$ cat src/rtl/bomb_game_fsm.sv
// bomb_game_fsm
// -------------
// Top-level game controller for the bomb puzzle. It holds the bomb logic in
// reset while idle, issues a one-cycle begin_setup pulse to arm it, then runs
// the countdown timer (binary seconds plus BCD m:ss digits) and the strike
// counter until the round is won or the bomb explodes.
//
// Parameters
//   CLK_HZ        vclock cycles per countdown second
//   GAME_SECONDS  round length in seconds (1..599)
//   MAX_STRIKES   strike total that detonates (1..15)
//
// Ports
//   vclock        pixel clock
//   reset_n       asynchronous active-low reset
//   start         single-cycle start / acknowledge pulse
//   strike[3:0]   per-module strike pulses, all set bits count
//   game_won      level from bomb logic, all modules defused
//   begin_setup   one-cycle pulse arming the bomb logic
//   logic_reset   synchronous reset to the bomb logic, high while idle
//   state         0 IDLE, 1 SETUP, 2 ARMED, 3 WON, 4 EXPLODED
//   time_left     seconds remaining, binary
//   min_digit, sec_tens, sec_ones   BCD m:ss of time_left
//   strike_count  strikes so far, saturating at MAX_STRIKES
//   second_tick   one-cycle pulse on each countdown decrement
//   won, exploded high while in WON / EXPLODED
// All outputs come straight from flops.

module bomb_game_fsm #(
  parameter int CLK_HZ       = 65000000,
  parameter int GAME_SECONDS = 300,
  parameter int MAX_STRIKES  = 3
) (
  input  logic       vclock,
  input  logic       reset_n,
  input  logic       start,
  input  logic [3:0] strike,
  input  logic       game_won,
  output logic       begin_setup,
  output logic       logic_reset,
  output logic [2:0] state,
  output logic [9:0] time_left,
  output logic [3:0] min_digit,
  output logic [3:0] sec_tens,
  output logic [3:0] sec_ones,
  output logic [3:0] strike_count,
  output logic       second_tick,
  output logic       won,
  output logic       exploded
);

  // A one-cycle-per-second design still needs a 1-bit prescaler.
  localparam int PW = (CLK_HZ > 1) ? $clog2(CLK_HZ) : 1;

  localparam logic [PW-1:0] PRESC_LAST  = PW'(CLK_HZ - 1);
  localparam logic [9:0]    TIME_INIT   = 10'(GAME_SECONDS);
  localparam logic [3:0]    MIN_INIT    = 4'(GAME_SECONDS / 60);
  localparam logic [3:0]    TENS_INIT   = 4'((GAME_SECONDS % 60) / 10);
  localparam logic [3:0]    ONES_INIT   = 4'(GAME_SECONDS % 10);
  localparam logic [4:0]    STRIKE_MAX  = 5'(MAX_STRIKES);
  localparam logic [3:0]    STRIKE_SAT  = 4'(MAX_STRIKES);

  typedef enum logic [2:0] {
    ST_IDLE     = 3'd0,
    ST_SETUP    = 3'd1,
    ST_ARMED    = 3'd2,
    ST_WON      = 3'd3,
    ST_EXPLODED = 3'd4
  } state_t;

  state_t          state_q, state_d;
  logic [PW-1:0]   presc_q, presc_d;
  logic [9:0]      time_q, time_d;
  logic [3:0]      min_q, min_d;
  logic [3:0]      tens_q, tens_d;
  logic [3:0]      ones_q, ones_d;
  logic [3:0]      strikes_q, strikes_d;
  logic            tick_q, tick_d;
  logic            begin_setup_q, begin_setup_d;
  logic            logic_reset_q, logic_reset_d;
  logic            won_q, won_d;
  logic            exploded_q, exploded_d;
  logic [4:0]      strike_total;

  // Next-state and datapath logic. The 5-bit strike total leaves headroom so
  // several simultaneous strikes on top of MAX_STRIKES-1 cannot wrap before
  // the saturation compare.
  always_comb begin
    state_d   = state_q;
    presc_d   = presc_q;
    time_d    = time_q;
    min_d     = min_q;
    tens_d    = tens_q;
    ones_d    = ones_q;
    strikes_d = strikes_q;
    tick_d    = 1'b0;

    strike_total = {1'b0, strikes_q} + 5'(strike[0]) + 5'(strike[1])
                 + 5'(strike[2]) + 5'(strike[3]);

    case (state_q)
      ST_IDLE: begin
        if (start) state_d = ST_SETUP;
      end
      ST_SETUP: begin
        state_d = ST_ARMED;
      end
      ST_ARMED: begin
        if (game_won) begin
          // Win beats everything: no strike, tick or timer update this cycle.
          state_d = ST_WON;
        end else if (strike_total >= STRIKE_MAX) begin
          // Strike is recorded (saturated) but the timer is frozen.
          strikes_d = STRIKE_SAT;
          state_d   = ST_EXPLODED;
        end else begin
          strikes_d = strike_total[3:0];
          if (presc_q == PRESC_LAST) begin
            presc_d = '0;
            if (time_q != 10'd0) begin
              tick_d = 1'b1;
              time_d = time_q - 10'd1;
              // BCD digits borrow in lockstep with the binary count.
              if (ones_q != 4'd0) begin
                ones_d = ones_q - 4'd1;
              end else begin
                ones_d = 4'd9;
                if (tens_q != 4'd0) begin
                  tens_d = tens_q - 4'd1;
                end else begin
                  tens_d = 4'd5;
                  min_d  = min_q - 4'd1;
                end
              end
              if (time_q == 10'd1) state_d = ST_EXPLODED;
            end
          end else begin
            presc_d = presc_q + PW'(1);
          end
        end
      end
      ST_WON, ST_EXPLODED: begin
        if (start) state_d = ST_IDLE;
      end
      default: begin
        state_d = ST_IDLE;
      end
    endcase

    // Entering or staying in IDLE reloads the round so the display shows the
    // fresh time as soon as the controller is back in IDLE.
    if (state_d == ST_IDLE) begin
      presc_d   = '0;
      time_d    = TIME_INIT;
      min_d     = MIN_INIT;
      tens_d    = TENS_INIT;
      ones_d    = ONES_INIT;
      strikes_d = '0;
    end

    // Status outputs are decoded from the next state so they are registered
    // and line up with the state they describe.
    begin_setup_d = (state_d == ST_SETUP);
    logic_reset_d = (state_d == ST_IDLE);
    won_d         = (state_d == ST_WON);
    exploded_d    = (state_d == ST_EXPLODED);
  end

  // State and datapath registers with asynchronous reset to the idle round.
  always_ff @(posedge vclock or negedge reset_n) begin
    if (!reset_n) begin
      state_q       <= ST_IDLE;
      presc_q       <= '0;
      time_q        <= TIME_INIT;
      min_q         <= MIN_INIT;
      tens_q        <= TENS_INIT;
      ones_q        <= ONES_INIT;
      strikes_q     <= '0;
      tick_q        <= 1'b0;
      begin_setup_q <= 1'b0;
      logic_reset_q <= 1'b1;
      won_q         <= 1'b0;
      exploded_q    <= 1'b0;
    end else begin
      state_q       <= state_d;
      presc_q       <= presc_d;
      time_q        <= time_d;
      min_q         <= min_d;
      tens_q        <= tens_d;
      ones_q        <= ones_d;
      strikes_q     <= strikes_d;
      tick_q        <= tick_d;
      begin_setup_q <= begin_setup_d;
      logic_reset_q <= logic_reset_d;
      won_q         <= won_d;
      exploded_q    <= exploded_d;
    end
  end

  assign state        = state_q;
  assign time_left    = time_q;
  assign min_digit    = min_q;
  assign sec_tens     = tens_q;
  assign sec_ones     = ones_q;
  assign strike_count = strikes_q;
  assign second_tick  = tick_q;
  assign begin_setup  = begin_setup_q;
  assign logic_reset  = logic_reset_q;
  assign won          = won_q;
  assign exploded     = exploded_q;

endmodule

$ cat config.mk
export PLATFORM = ihp-sg13g2
export DESIGN_NAME = bomb_game_fsm
export DESIGN_NICKNAME = d
export VERILOG_FILES = /design/src/rtl/bomb_game_fsm.sv
export SDC_FILE = /design/constraint.sdc
export NUM_CORES = 1
export LEC_CHECK = 0
export ABC_AREA = 0
export BUFFER_PORTS_ARGS = -buffer_cell sg13g2_buf_2
export CORE_ASPECT_RATIO = 1.5
export CORE_MARGIN = 25
export CORE_UTILIZATION = 59
export DETAILED_ROUTE_END_ITERATION = 12
export MAX_ROUTING_LAYER = Metal4
export PLACE_DENSITY_LB_ADDON = 0.15
export SYNTH_ARGS = -nofsm -noshare
export SYNTH_HDL_FRONTEND = slang
export SYNTH_SLANG_ARGS = --single-unit
$ cat constraint.sdc
create_clock -name vclock -period 1.8 [get_ports vclock]
set_clock_uncertainty 0.2 [all_clocks]
set_input_delay 0.27 -clock vclock [delete_from_list [all_inputs] [get_ports vclock]]
set_output_delay 0.27 -clock vclock [all_outputs]
set_load 0.05 [all_outputs]
==> results by stage, run 1 <==
Floorplanning:
- The flow inserted 0 tap cells.
- The die span in y is about 180 um.
- The floorplan step defined a core boundary enclosing about 10000 um^2.
- Measured along the x axis, the die boundary spans 134 um.
- The number of top-level pins is 42.
- The floorplan step defined a die boundary enclosing between 20000 and 25000 um^2.
- The total number of placement rows is 32.
- The initial standard-cell utilization of the core is 61.9%.

Routing:
- The detailed router's first-iteration violation count is 223.
- The number of design rule violations left after detail routing is 0.
- The number of vias per cell after detailed routing is between 6 and 7.
- The detailed-route via count is ~3300.
- The routed wirelength normalized by instance count is 24.1 um.
- The number of nets with antenna violations after detailed routing is 0.
- The pre-antenna-repair detailed-routing pass consisted of 4 iterations.
- The total wire length after detailed routing is between 10000 and 15000 um.

Yosys:
- The top cell type by area accounts for 44.6% of the synthesized area.
- For this run, the register share of the synthesized area comes to 44.6%.
- The number of different library cells in the post-synthesis netlist is 32.
- The cell area after synthesis is 6260 um^2.
- By area the synthesized netlist is led by sg13g2_dfrbpq_1 (45%), sg13g2_mux2_1 (7.5%), sg13g2_nor2_1 (6.1%), sg13g2_a21oi_1 (3.9%), sg13g2_nand2_1 (3.4%).
- The gate count of the mapped netlist is between 400 and 500.
- After synthesis, the mean cell area works out to around 15 um^2.
- The dominant synthesized flop cell is sg13g2_dfrbpq_1.
- The biggest area contributor in the post-synthesis netlist is sg13g2_dfrbpq_1.
- The flip-flop and latch count after synthesis is between 50 and 60.
- For this run, the number of Yosys warnings is 1.

Clocking:
- In this run the deepest clock path goes through 2 buffers.
- The number of H-tree branching levels is 4.
- The TritonCTS clock tree is done.
- Clock tree synthesis found a total of 57 sinks.
- Clock latency on the worst-skew pair, taken at its later pin, is 0.33 ns.
- The clock slew at the register clock pins of the worst setup and hold paths is 0.03 ns.
- The CTS root buffer is sg13g2_buf_4.
- Clock tree synthesis inserted a total of 17 buffers.

Power and ir drop:
- The net switching component of the power is 0.00109 W.
- The leakage power total is between 200 and 250 nW.
- Power spread over the standard cell area amounts to around 520 nW/um^2.
- The maximum ir drop on the vdd rail is 5850 uV.
- The internal power of the cells is 0.00280 W.
- The fraction of power consumed by combinational cells is 24.2%.
- The switching power share of the total is approximately 28%.
- Per report_power, the clock group accounts for 27.2% of the total.
- The share of total power dissipated in sequential elements is 48.6%.

Setup path:
- The launch point of the worst reg-to-reg path is presc_q[1].
- The worst setup path is captured at a register.
- The required time at the endpoint of the critical path is 1.82 ns.
- The largest fanout on the critical path is 8.
- The most critical setup path has its startpoint at presc_q[1].
- Setup slack on the worst reg-to-reg path comes out at 0.06 ns.
- Following the worst setup path forward leads to its endpoint at presc_q[19].
- Data arrives at the worst endpoint at 1.76 ns.
- The number of cells traversed by the worst register-to-register path is 9.
- The launching element type of the critical path is a register.
- The terminus of the critical flop-to-flop path is presc_q[19].
- The worst setup path is of the reg2reg kind.

Outcome:
- The flow ran to the end, but the final reports show violations.
- The final reports fail on fanout limit.

Timing:
- The final-report max-slew violation count came to 0.
- The setup TNS is 0 ns.
- The final critical delay including setup and external delays is 1.74 ns.
- The transition at the pin with the smallest max-transition slack is ~0.28 ns.
- Based on the critical path, the design can be clocked at up to 0.575 GHz.
- The max-fanout violation count is 1.
- Setup repair after global routing left no endpoint under its margin.
- The count of final hold-check violations is 0.
- Setup violations remaining at the end of the flow were counted as 0.
- The share of the clock period used by the worst path after layout is roughly 97%.
- The worst slew slack as a fraction of its limit is 88.7%.

GRT:
- The number of antenna violations at the first check in global routing is 0.
- The global-route wire length before repair is 20200 um.
- Global routing consumed, over all layers together, a little over a tenth of the routing resources.
- The via count of the first global-routing pass came to 3146.
- The maximum number of pins on one net before global-route repair is 17.
- The final global-route overflow total is 0.

Finish:
- The share of the core filled with cells is 74.2%.
- For this run, the post-layout net count is 524.
- From synthesis to final layout, the design area changed by 19.7%.
- The number of inserted filler cells in the final layout is 469.
- The antenna diode instance count is 0.
- The area of all placed cells without fillers is 7490 um^2.
- The area of combinational cells with multiple inputs is 3140 um^2.
- The fraction of layout instances using a drive strength above 1 is approximately 17%.
- Summing all flip-flop and latch instances after layout gives 2800 um^2.

Placed design:
- The number of buffers inserted by port buffering is 39.
- The placed instances occupy a cell area of 6910 um^2.
- The post-detailed-placement half-perimeter wirelength is 9610 um.
- Routability-driven placement finished with a final weighted congestion of 0.625.

Worst hold path:
- The min-delay analysis places its worst path in the category in2reg.

Job:
- The max-capacitance violation count is 0.
==> power by group through the flow <==
stage,clock network (W),registers (W),logic (W)
floorplan,0,0.00200,0.000503
global placement,0,0.00190,0.000914
detailed placement,0,0.00190,0.000933
CTS,0.00107,0.00189,0.000939
global route,0.00114,0.00190,0.00104
finish,0.00106,0.00189,0.000942
==> sequential cells by signal (all words and copies together) (netlist names) <==
signal and cells:
time_left 10, won 1, begin_setup 1, second_tick 1, min_digit 4, presc_q 26
sec_ones 4, state 3, sec_tens 4, strike_count 2, logic_reset 1
==> how the worst min path moves through the flow <==
stage | start | end | slack [ns] | cells after the start
global placement | sec_tens[3] | sec_tens[3] | 0.08 | 2
CTS | start | won | 0.006 | 3
floorplan | presc_q[3] | presc_q[3] | 0.09 | 2
finish | start | won | 0.03 | 3
detailed placement | sec_tens[3] | sec_tens[3] | 0.09 | 2
global route | start | won | 0.02 | 3
==> Yosys cell counts (3+ instances only) <==
master and count:
sg13g2_mux2_1 26, sg13g2_and3_1 3, sg13g2_or3_1 9, sg13g2_nor3_2 5, sg13g2_nand3_1 20, sg13g2_nand4_1 14
sg13g2_o21ai_1 21, sg13g2_and2_1 21, sg13g2_and4_1 4, sg13g2_nor4_1 15, sg13g2_buf_4 3, sg13g2_nand3b_1 5
sg13g2_inv_1 23, sg13g2_a221oi_1 7, sg13g2_dfrbpq_1 57, sg13g2_nor2_1 53, sg13g2_buf_2 6, sg13g2_or2_1 8
sg13g2_nor3_1 11, sg13g2_a21oi_1 27, sg13g2_a21o_1 8, sg13g2_nand2b_1 7, sg13g2_nand2_1 29, sg13g2_buf_1 15
==> layer usage <==
metal / wire length, um / up-vias / GRT usage, %
Metal3: 4780 / 138 / 10.1
Metal4: 820 / 0 / 0.213
Metal5: 0 / - / -
Metal1: - / 1694 / -
Metal2: 6960 / 1472 / 21.3
==> worst max-delay path, stage by stage (launching register included) <==
cell and delay [ns]:
sg13g2_dfrbpq_2 0.21, sg13g2_nand4_1 0.22, sg13g2_buf_2 0.14, sg13g2_nor3_2 0.12, sg13g2_nand3_1 0.10, sg13g2_a221oi_1 0.12
sg13g2_buf_2 0.17, sg13g2_buf_2 0.11, sg13g2_nand3_1 0.10, sg13g2_mux2_1 0.15
==> per-stage QoR <==
step                setup slack (ns)  hold slack [ns]  std cells  total power [W]
global route                0.000901           0.0197        521          0.00408
global placement              0.0150           0.0764        487          0.00281
CTS                           0.0292          0.00559        515          0.00390
finish                        0.0621           0.0265        521          0.00389
detailed placement           -0.0382           0.0880        487          0.00284
floorplan                     0.0150           0.0910        408          0.00250
==> cell usage in the layout, fill, tap and decap left out, types with 4 or more instances in the layout <==
| cell | netlist | routed |
|---|---|---|
| sg13g2_nand2_1 | 29 | 28 |
| sg13g2_inv_1 | 23 | 30 |
| sg13g2_or3_1 | 9 | 9 |
| sg13g2_buf_1 | 15 | 59 |
| sg13g2_buf_2 | 6 | 48 |
| sg13g2_a221oi_1 | 7 | 7 |
| sg13g2_a21o_1 | 8 | 8 |
| sg13g2_o21ai_1 | 21 | 21 |
| sg13g2_buf_8 | 1 | 18 |
| sg13g2_nor4_1 | 15 | 13 |
| sg13g2_nand3_1 | 20 | 20 |
| sg13g2_dfrbpq_1 | 57 | 54 |
| sg13g2_nor3_1 | 11 | 10 |
| sg13g2_mux2_1 | 26 | 26 |
| sg13g2_nand3b_1 | 5 | 5 |
| sg13g2_nor2_1 | 53 | 53 |
| sg13g2_a21oi_1 | 27 | 27 |
| sg13g2_nor4_2 | 2 | 4 |
| sg13g2_and2_1 | 21 | 21 |
| sg13g2_nand2b_1 | 7 | 7 |
| sg13g2_nor3_2 | 5 | 6 |
| sg13g2_or2_1 | 8 | 8 |
| sg13g2_nand4_1 | 14 | 14 |
==> cell type report <==
class                   instances  area share [%]
clock buffers                  17            5.23
clock inverters                 7           0.508
inverters                      23            1.67
multi-input cells             301            41.9
flip-flops and latches         57            37.3
tie cells                       2           0.194
repair buffers                114            13.2
==> cell families after synthesis <==
logic type / synth area share, %
flops: 44.6
mux: 7.54
other cells: 0.116
buf+inv: 5.68
compound gates: 10.2
simple gates: 31.4
xor+xnor: 0.464
==> repair_timing <==
| item | in CTS | in global routing |
|---|---|---|
| hold buffers | 3 | 0 |
| setup buffers | 1 | 6 |
| setup endpoints to repair | 7 | 20 |
| gates resized for setup | 2 | 9 |
| hold endpoints to repair | 5 | 0 |
| pin swaps | 1 | 6 |
Note: power is estimated with default switching activity, not from simulation.
==> inputs of run 2 (changes only) <==
--- a/config.mk
+++ b/config.mk
@@ -10,4 +10,5 @@
 export CORE_ASPECT_RATIO = 1.5
-export CORE_MARGIN = 25
-export CORE_UTILIZATION = 59
+export CORE_MARGIN = 35
+export CORE_UTILIZATION = 60
+export CTS_BUF_LIST = sg13g2_buf_8
 export DETAILED_ROUTE_END_ITERATION = 12
--- a/constraint.sdc
+++ b/constraint.sdc
@@ -4,2 +4,2 @@
 set_output_delay 0.27 -clock vclock [all_outputs]
-set_load 0.05 [all_outputs]
+set_load 0.01 [all_outputs]
==> run 2 against run 1 <==
Effect of this change:
- the run still ends with fanout limit unresolved
- cell count is 0.96% lower
- non-clock buffer count is 5 lower
- sequential power is essentially flat
- die area up 27%
- wire length grew 3.7%
- first-iteration DRC count down 0.90%
- clock power about the same
- critical path depth down 1
- largest power group unchanged
- design area fell by 0.70%
- maximum frequency rose by 1.2%
==> results by stage, run 2 (synthesis results as in run 1) <==
Setup path:
- The signal arrival time at the worst endpoint was 1.63 ns (was 1.76 ns).
- The category of the most critical setup path was reg2reg (unchanged).
- The largest fanout on the critical path is 7 (was 8).
- The required time at the endpoint of the critical path came to 1.71 ns (was 1.82 ns).
- The launching element type of the critical path was a register (unchanged).
- The kind of end point of the critical path is a register (unchanged).

Floorplanning:
- The die area came to 29900 um^2 (was 23600 um^2).
- The core area is 10000 um^2 (was 10100 um^2).
- The initial standard-cell utilization of the core is 62.3% (was 61.9%).
- The horizontal die dimension is 153 um (was 134 um).
- The number of top-level pins is 42 (unchanged).
- The tap cell count is 0 (unchanged).
- The die span in y was 195 um (was 176 um).
- The total number of placement rows is 32 (unchanged).

Routing:
- The routed wirelength normalized by instance count is 25.2 um (was 24.1 um).
- The total Metal3 wirelength after detailed routing was 5230 um (was 4780 um).
- The number of nets with antenna violations after detailed routing was 0 (unchanged).
- The Metal4 wirelength from detailed routing is 595 um (was 820 um).
- The first-pass detailed-route iteration total is 4 (unchanged).
- The number of design rule violations left after detail routing is 0 (unchanged).
- The detailed-route via count is 3255 (was 3304).
- The post-route Metal2 wirelength is 7200 um (was 6960 um).
- The detailed router's first-iteration violation count is 221 (was 223).
- The total wire length after detailed routing is 13000 um (was 12600 um).
- The number of vias per cell after detailed routing was 6.31 (was 6.34).

Finish:
- Highest-count cells in the layout ignoring fill and taps: sg13g2_buf_1 (58), sg13g2_dfrbpq_1 (57), sg13g2_nor2_1 (53), sg13g2_buf_2 (45), sg13g2_inv_1 (30) (was sg13g2_buf_1 (59), sg13g2_dfrbpq_1 (54), sg13g2_nor2_1 (53), sg13g2_buf_2 (48), sg13g2_inv_1 (30)).
- The antenna diode instance count is 0 (unchanged).
- The fraction of layout instances using a drive strength above 1 is 15.5% (was 16.5%).
- The area growth from synthesis to layout is 18.9% (was 19.7%).
- The most common cell after layout, fill and taps aside is sg13g2_buf_1 (unchanged).
- The register bank with the most flops is presc_q (unchanged).
- The flip-flop count of the largest register, all copies and words added is 26 (unchanged).
- The final layout net count is 519 (was 524).

GRT:
- The number of antenna violations at the first check in global routing was 0 (unchanged).
- The via count of the first global-routing pass came to 3235 (was 3146).
- The global-route wire length before repair is 20900 um (was 20200 um).
- The total global routing track utilization came to 8.21% (was 10.5%).
- The maximum number of pins on one net before global-route repair is 17 (unchanged).
- The final global-route overflow total is 0 (unchanged).

Timing:
- The final-report max-slew violation count is 0 (unchanged).
- The count of final hold-check violations is 0 (unchanged).
- The upper clock frequency limit was 0.582 GHz (was 0.575 GHz).
- The number of endpoints failing setup at the final stage is 0 (unchanged).
- The worst hold-check slack is 0.0571 ns (was 0.0265 ns).
- The worst slew slack as a fraction of its limit is 88.9% (was 88.7%).
- The transition at the pin with the smallest max-transition slack is 0.278 ns (was 0.283 ns).
- The final critical delay including setup and external delays is 1.72 ns (was 1.74 ns).
- The share of the clock period used by the worst path after layout came to 95.4% (was 96.5%).
- The max-fanout violation count is 1 (unchanged).

Clocking:
- The insertion delay to the later sink of the worst-skew pair is 0.23 ns (was 0.33 ns).
- The CTS root buffer is sg13g2_buf_8 (was sg13g2_buf_4).
- The count of clock tree sinks is 57 (unchanged).
- The hold buffer count at CTS came to 0 (was 3).
- The TritonCTS clock tree is done (unchanged).
- The clock slew at the register clock pins of the worst setup and hold paths is 0.03 ns (about the same).
- The clock buffer count from CTS came to 17 (unchanged).
- The number of H-tree branching levels was 4 (unchanged).
- The clock tree buffer depth is 2 (unchanged).

Outcome:
- Failing checks: fanout limit (unchanged).
- Outcome: complete, but fails checks (unchanged).

Placed design:
- The number of buffers inserted by port buffering was 39 (unchanged).
- The post-detailed-placement half-perimeter wirelength is 10000 um (was 9610 um).
- The global placement routability congestion is 0.605 (was 0.625).

Power and ir drop:
- The leakage power total was 202 nW (was 205 nW).
- The post-route total power is 0.00384 W (was 0.00389 W).
- The maximum ir drop on the vdd rail is 5740 uV (was 5850 uV).
- The power density over the cells came to 517 nW/um^2 (was 519 nW/um^2).

Worst hold path:
- The worst min-delay path category is in2reg (unchanged).

Job:
- The max-capacitance violation count was 0 (unchanged).
==> run 2: changes by cell type in the layout (fill, tap and decap cells not counted), moves of 2 or more <==
| cell | previous run | this run |
|---|---|---|
| sg13g2_buf_8 | 18 | 20 |
| sg13g2_dfrbpq_1 | 54 | 57 |
| sg13g2_dlygate4sd3_1 | 3 | 0 |
| sg13g2_dfrbpq_2 | 3 | 0 |
| sg13g2_buf_2 | 48 | 45 |
==> run 2: layout make-up <==
| cell class | count | area, um^2 |
|---|---|---|
| Clock buffer | 17 | 401 |
| Clock inverter | 7 | 38.1 |
| Timing Repair Buffer | 109 | 943 |
| Multi-Input combinational cell | 301 | 3130 |
| Tie cell | 2 | 14.5 |
| Fill cell | 482 | 2600 |
| Inverter | 23 | 125 |
| Sequential cell | 57 | 2790 |
==> run 2: path summary, 6_finish.rpt <==
check                      cells after the start            to         from  slack (ns)
max                                            8  time_left[3]  presc_q[23]        0.08
min                                            3   begin_setup        start        0.06
max reg2reg                                    8  time_left[3]  presc_q[23]        0.08
min reg2reg                                    2   sec_tens[3]  sec_tens[3]        0.08
max in group asynchronous                      3   presc_q[11]      reset_n        0.85
min in group asynchronous                      1   sec_tens[1]      reset_n        0.07
==> run 2: power breakdown <==
part / switching [W] / internal [W] / total [W]
clock network: 0.000388 / 0.000696 / 0.00108
logic: 0.000559 / 0.000307 / 0.000866
registers: 0.0000596 / 0.00184 / 0.00189
==> run 2: what timing repair did <==
| item | in CTS | in global routing |
|---|---|---|
| resized for setup | 0 | 3 |
| setup buffers | 0 | 2 |
| endpoints found under the setup margin | 0 | 5 |
==> run 2: routing by layer <==
layer	up-vias	part of all wire, %	GRT usage (%)
Metal2	1462	55	15.7
Metal5	-	0	-
Metal1	1688	-	-
Metal3	105	40	8.68
Metal4	0	4.6	0.101
==> run 2: worst max-delay path, stage by stage, from the launching register on <==
cell and delay (ns):
sg13g2_dfrbpq_1 0.21, sg13g2_nand4_1 0.18, sg13g2_nor4_2 0.14, sg13g2_and4_2 0.24, sg13g2_nand3_1 0.09, sg13g2_buf_4 0.12, sg13g2_buf_2 0.10, sg13g2_nor3_1 0.14
sg13g2_mux2_1 0.18
==> run 2: metrics by stage <==
stage	utilization (%)	area [um^2]	setup WS, ns	cells	setup TNS (ns)
final	74.1	7440	0.0819	516	0
after global placement	69.3	6960	0.110	490	0
after CTS	73.7	7400	0.0700	514	0
after detailed placement	69.3	6960	0.0731	490	0
after global routing	74.1	7440	-0.0324	516	-0.0773
after floorplan	-	6270	0.130	408	0
==> inputs of run 3 (changes only) <==
Settings changed: SETUP_SLACK_MARGIN from default to 0.15.
==> run 3 against run 2 <==
Effect of this change:
- highest routed layer unchanged
- die area unchanged
- maximum frequency up 1.1%
- via count rose by 2.1%
- count of clock-buffer cells in the layout is the same
- core utilization increased by 2.5 points
- critical path depth unchanged
- critical endpoint is now time_left[2]
- critical path type unchanged
- design area is 3.4% higher
- worst hold slack better by 0.00074 ns
- largest power group unchanged
- the run still ends with fanout limit unresolved
- largest cell class unchanged
==> results by stage, run 3 (synthesis results as in run 1) <==
Setup path:
- The largest fanout on the critical path is 4 (was 7).
- The setup slack on the worst flop-to-flop path is 0.1 ns (was 0.08 ns).
- The required time at the endpoint of the critical path is 1.71 ns (about the same).
- The signal arrival time at the worst endpoint came to 1.61 ns (was 1.63 ns).
- The cell count along the critical path is 8 (unchanged).
- The launch point of the worst reg-to-reg path is presc_q[14] (was presc_q[23]).
- The cell with the largest stage delay on the worst path is sg13g2_and4_1 (was sg13g2_and4_2).
- The launching element type of the critical path is a register (unchanged).
- The count of buffering cells on the critical path with inverters included is 2 (unchanged).
- The kind of end point of the critical path is a register (unchanged).
- The terminus of the critical flop-to-flop path is time_left[2] (was time_left[3]).
- The largest incremental delay on the critical path is 0.20 ns (was 0.24 ns).
- The number of cells traversed by the worst register-to-register path was 8 (unchanged).
- Cell Chain, Critical Path: nand4_1 > nor4_1 > and4_1 > nand3_1 > buf_4 > buf_8 > nor4_2 > mux2_1 (was nand4_1 > nor4_2 > and4_2 > nand3_1 > buf_4 > buf_2 > nor3_1 > mux2_1).
- The capturing instance or port of the critical path is time_left[2] (was time_left[3]).
- The category of the most critical setup path is reg2reg (unchanged).
- The largest delay contributor family on the critical path is simple AND/OR/NAND/NOR gates (unchanged).
- The launch point of the critical path is presc_q[14] (was presc_q[23]).

Floorplanning:
- The total number of placement rows is 32 (unchanged).
- The die span in y came to 195 um (unchanged).
- The die area is 29900 um^2 (unchanged).
- The number of top-level pins is 42 (unchanged).
- The horizontal die dimension is 153 um (unchanged).
- The tap cell count is 0 (unchanged).
- The initial standard-cell utilization of the core is 62.3% (unchanged).
- The core area was 10000 um^2 (unchanged).

Power and ir drop:
- The relative contribution of the clock network to total power was 27.9% (was 28.2%).
- The maximum ir drop on the vdd rail is 4990 uV (was 5740 uV).
- The post-route total power was 0.00385 W (was 0.00384 W).
- The switching power share of the total is 25.9% (was 26.2%).
- The fraction of power consumed by combinational cells is 22.9% (was 22.5%).
- The leakage power total is 201 nW (was 202 nW).
- The internal power of the cells is 0.00285 W (was 0.00284 W).
- The net switching component of the power came to 0.000999 W (was 0.00101 W).
- The power density over the cells is 500 nW/um^2 (was 517 nW/um^2).
- The fraction of power consumed by sequential logic is 49.2% (was 49.3%).

Clocking:
- The clock buffer count from CTS is 17 (unchanged).
- The count of clock tree sinks is 57 (unchanged).
- The clock tree buffer depth is 2 (unchanged).
- The insertion delay to the later sink of the worst-skew pair was 0.23 ns (about the same).
- The CTS root buffer was sg13g2_buf_8 (unchanged).
- The clock slew at the register clock pins of the worst setup and hold paths is 0.03 ns (about the same).
- The number of H-tree branching levels was 4 (unchanged).
- The hold buffer count at CTS is 0 (unchanged).
- The TritonCTS clock tree is done (unchanged).

Finish:
- The fraction of layout instances using a drive strength above 1 is 22.2% (was 15.5%).
- The antenna diode instance count is 0 (unchanged).
- The number of inserted filler cells in the final layout is 432 (was 482).
- The area of all placed cells without fillers came to 7700 um^2 (was 7440 um^2).
- The most common cell after layout, fill and taps aside is sg13g2_buf_2 (was sg13g2_buf_1).
- The flip-flop count of the largest register, all copies and words added is 26 (unchanged).
- The area of combinational cells with multiple inputs is 3180 um^2 (was 3130 um^2).
- The final layout net count is 534 (was 519).
- The area occupied by registers is 2810 um^2 (was 2790 um^2).
- Highest-count cells in the layout ignoring fill and taps: sg13g2_buf_2 (60), sg13g2_buf_1 (56), sg13g2_nor2_1 (52), sg13g2_dfrbpq_1 (45), sg13g2_inv_1 (29) (was sg13g2_buf_1 (58), sg13g2_dfrbpq_1 (57), sg13g2_nor2_1 (53), sg13g2_buf_2 (45), sg13g2_inv_1 (30)).
- The share of the core filled with cells is 76.6% (was 74.1%).
- The register bank with the most flops is presc_q (unchanged).
- The area growth from synthesis to layout is 23.0% (was 18.9%).

Timing:
- The share of the clock period used by the worst path after layout was 94.5% (was 95.4%).
- The final critical delay including setup and external delays is 1.70 ns (was 1.72 ns).
- The max-fanout violation count is 1 (unchanged).
- The transition at the pin with the smallest max-transition slack is 0.284 ns (was 0.278 ns).
- Setup repair after global routing could not meet its margin everywhere.
- The worst slew slack as a fraction of its limit is 88.7% (was 88.9%).
- The final-report max-slew violation count was 0 (unchanged).
- The count of final hold-check violations was 0 (unchanged).
- The number of endpoints failing setup at the final stage is 0 (unchanged).
- The setup TNS is 0 ns (unchanged).
- The upper clock frequency limit was 0.588 GHz (was 0.582 GHz).

Routing:
- The number of nets with antenna violations after detailed routing was 0 (unchanged).
- The detailed router's first-iteration violation count is 252 (was 221).
- The first-pass detailed-route iteration total was 4 (unchanged).
- The total wire length after detailed routing came to 13000 um (about the same).
- The number of vias per cell after detailed routing was 6.26 (was 6.31).
- The number of design rule violations left after detail routing was 0 (unchanged).
- The routed wirelength normalized by instance count was 24.5 um (was 25.2 um).
- The detailed-route via count is 3324 (was 3255).

Placed design:
- The number of buffers inserted by port buffering is 39 (unchanged).
- The placed cell area is 6910 um^2 (was 6960 um^2).
- The global placement routability congestion was 0.608 (was 0.605).
- The post-detailed-placement half-perimeter wirelength is 9800 um (was 10000 um).

GRT:
- The global-route wire length before repair came to 20300 um (was 20900 um).
- The via count of the first global-routing pass was 3104 (was 3235).
- The maximum number of pins on one net before global-route repair is 17 (unchanged).
- The total global routing track utilization was 8.01% (was 8.21%).
- The final global-route overflow total is 0 (unchanged).
- The number of antenna violations at the first check in global routing is 0 (unchanged).

Job:
- The max-capacitance violation count is 0 (unchanged).

Worst hold path:
- The worst min-delay path category is in2async (was in2reg).

Outcome:
- Outcome: complete, but fails checks (unchanged).
- Failing checks: fanout limit (unchanged).
run 3: cell types whose count changed in the layout (fill, tap and decap cells not counted), moves of 3 or more:
cell and change:
sg13g2_buf_2 +15, sg13g2_dfrbpq_1 -12, sg13g2_dfrbpq_2 +12, sg13g2_buf_8 +3, sg13g2_nor3_1 -3, sg13g2_nor3_2 +3
run 3: power by group through the flow:
| stage | logic [W] | clock network (W) | registers, W |
|---|---|---|---|
| 4_1_cts | 0.000852 | 0.00109 | 0.00189 |
| 3_3_place_gp | 0.000822 | 0 | 0.00190 |
| 6_report | 0.000881 | 0.00107 | 0.00190 |
| 3_5_place_dp | 0.000840 | 0 | 0.00190 |
| 2_1_floorplan | 0.000481 | 0 | 0.00191 |
| 5_1_grt | 0.000977 | 0.00115 | 0.00190 |
run 3: layer usage:
layer,track usage (%),wire length (um),share of wire (%)
Metal5,-,0,0
Metal4,0.0578,766,5.9
Metal3,7.96,5150,40
Metal2,16.0,7090,55
run 3: layout make-up:
cell class              count  area share, %
multi-input cells         301           41.3
flip-flops and latches     57           36.6
repair buffers            124           14.6
clock buffers              17           5.21
inverters                  23           1.65
clock inverters             7          0.495
tie cells                   2          0.189
run 3: what timing repair did:
action,4_1_cts,5_1_grt
gates resized for setup,10,32
endpoints found under the setup margin,24,37
pin swaps,8,25
setup buffers,6,17
run 3: how the worst min path moves through the flow:
stage,endpoint,slack (ns)
floorplan,sec_tens[3],0.09
global route,presc_q[4],0.06
detailed placement,sec_tens[3],0.08
CTS,begin_setup,0.04
global placement,sec_tens[3],0.08
finish,presc_q[4],0.06
run 3: stage by stage:
stage / hold slack (ns) / setup slack, ns / instances
after floorplan: 0.0897 / 0.133 / 408
after global placement: 0.0775 / 0.0337 / 484
after detailed placement: 0.0792 / 0.0283 / 484
after CTS: 0.0427 / 0.136 / 514
after global routing: 0.0582 / -0.0106 / 531
final: 0.0578 / 0.0999 / 531
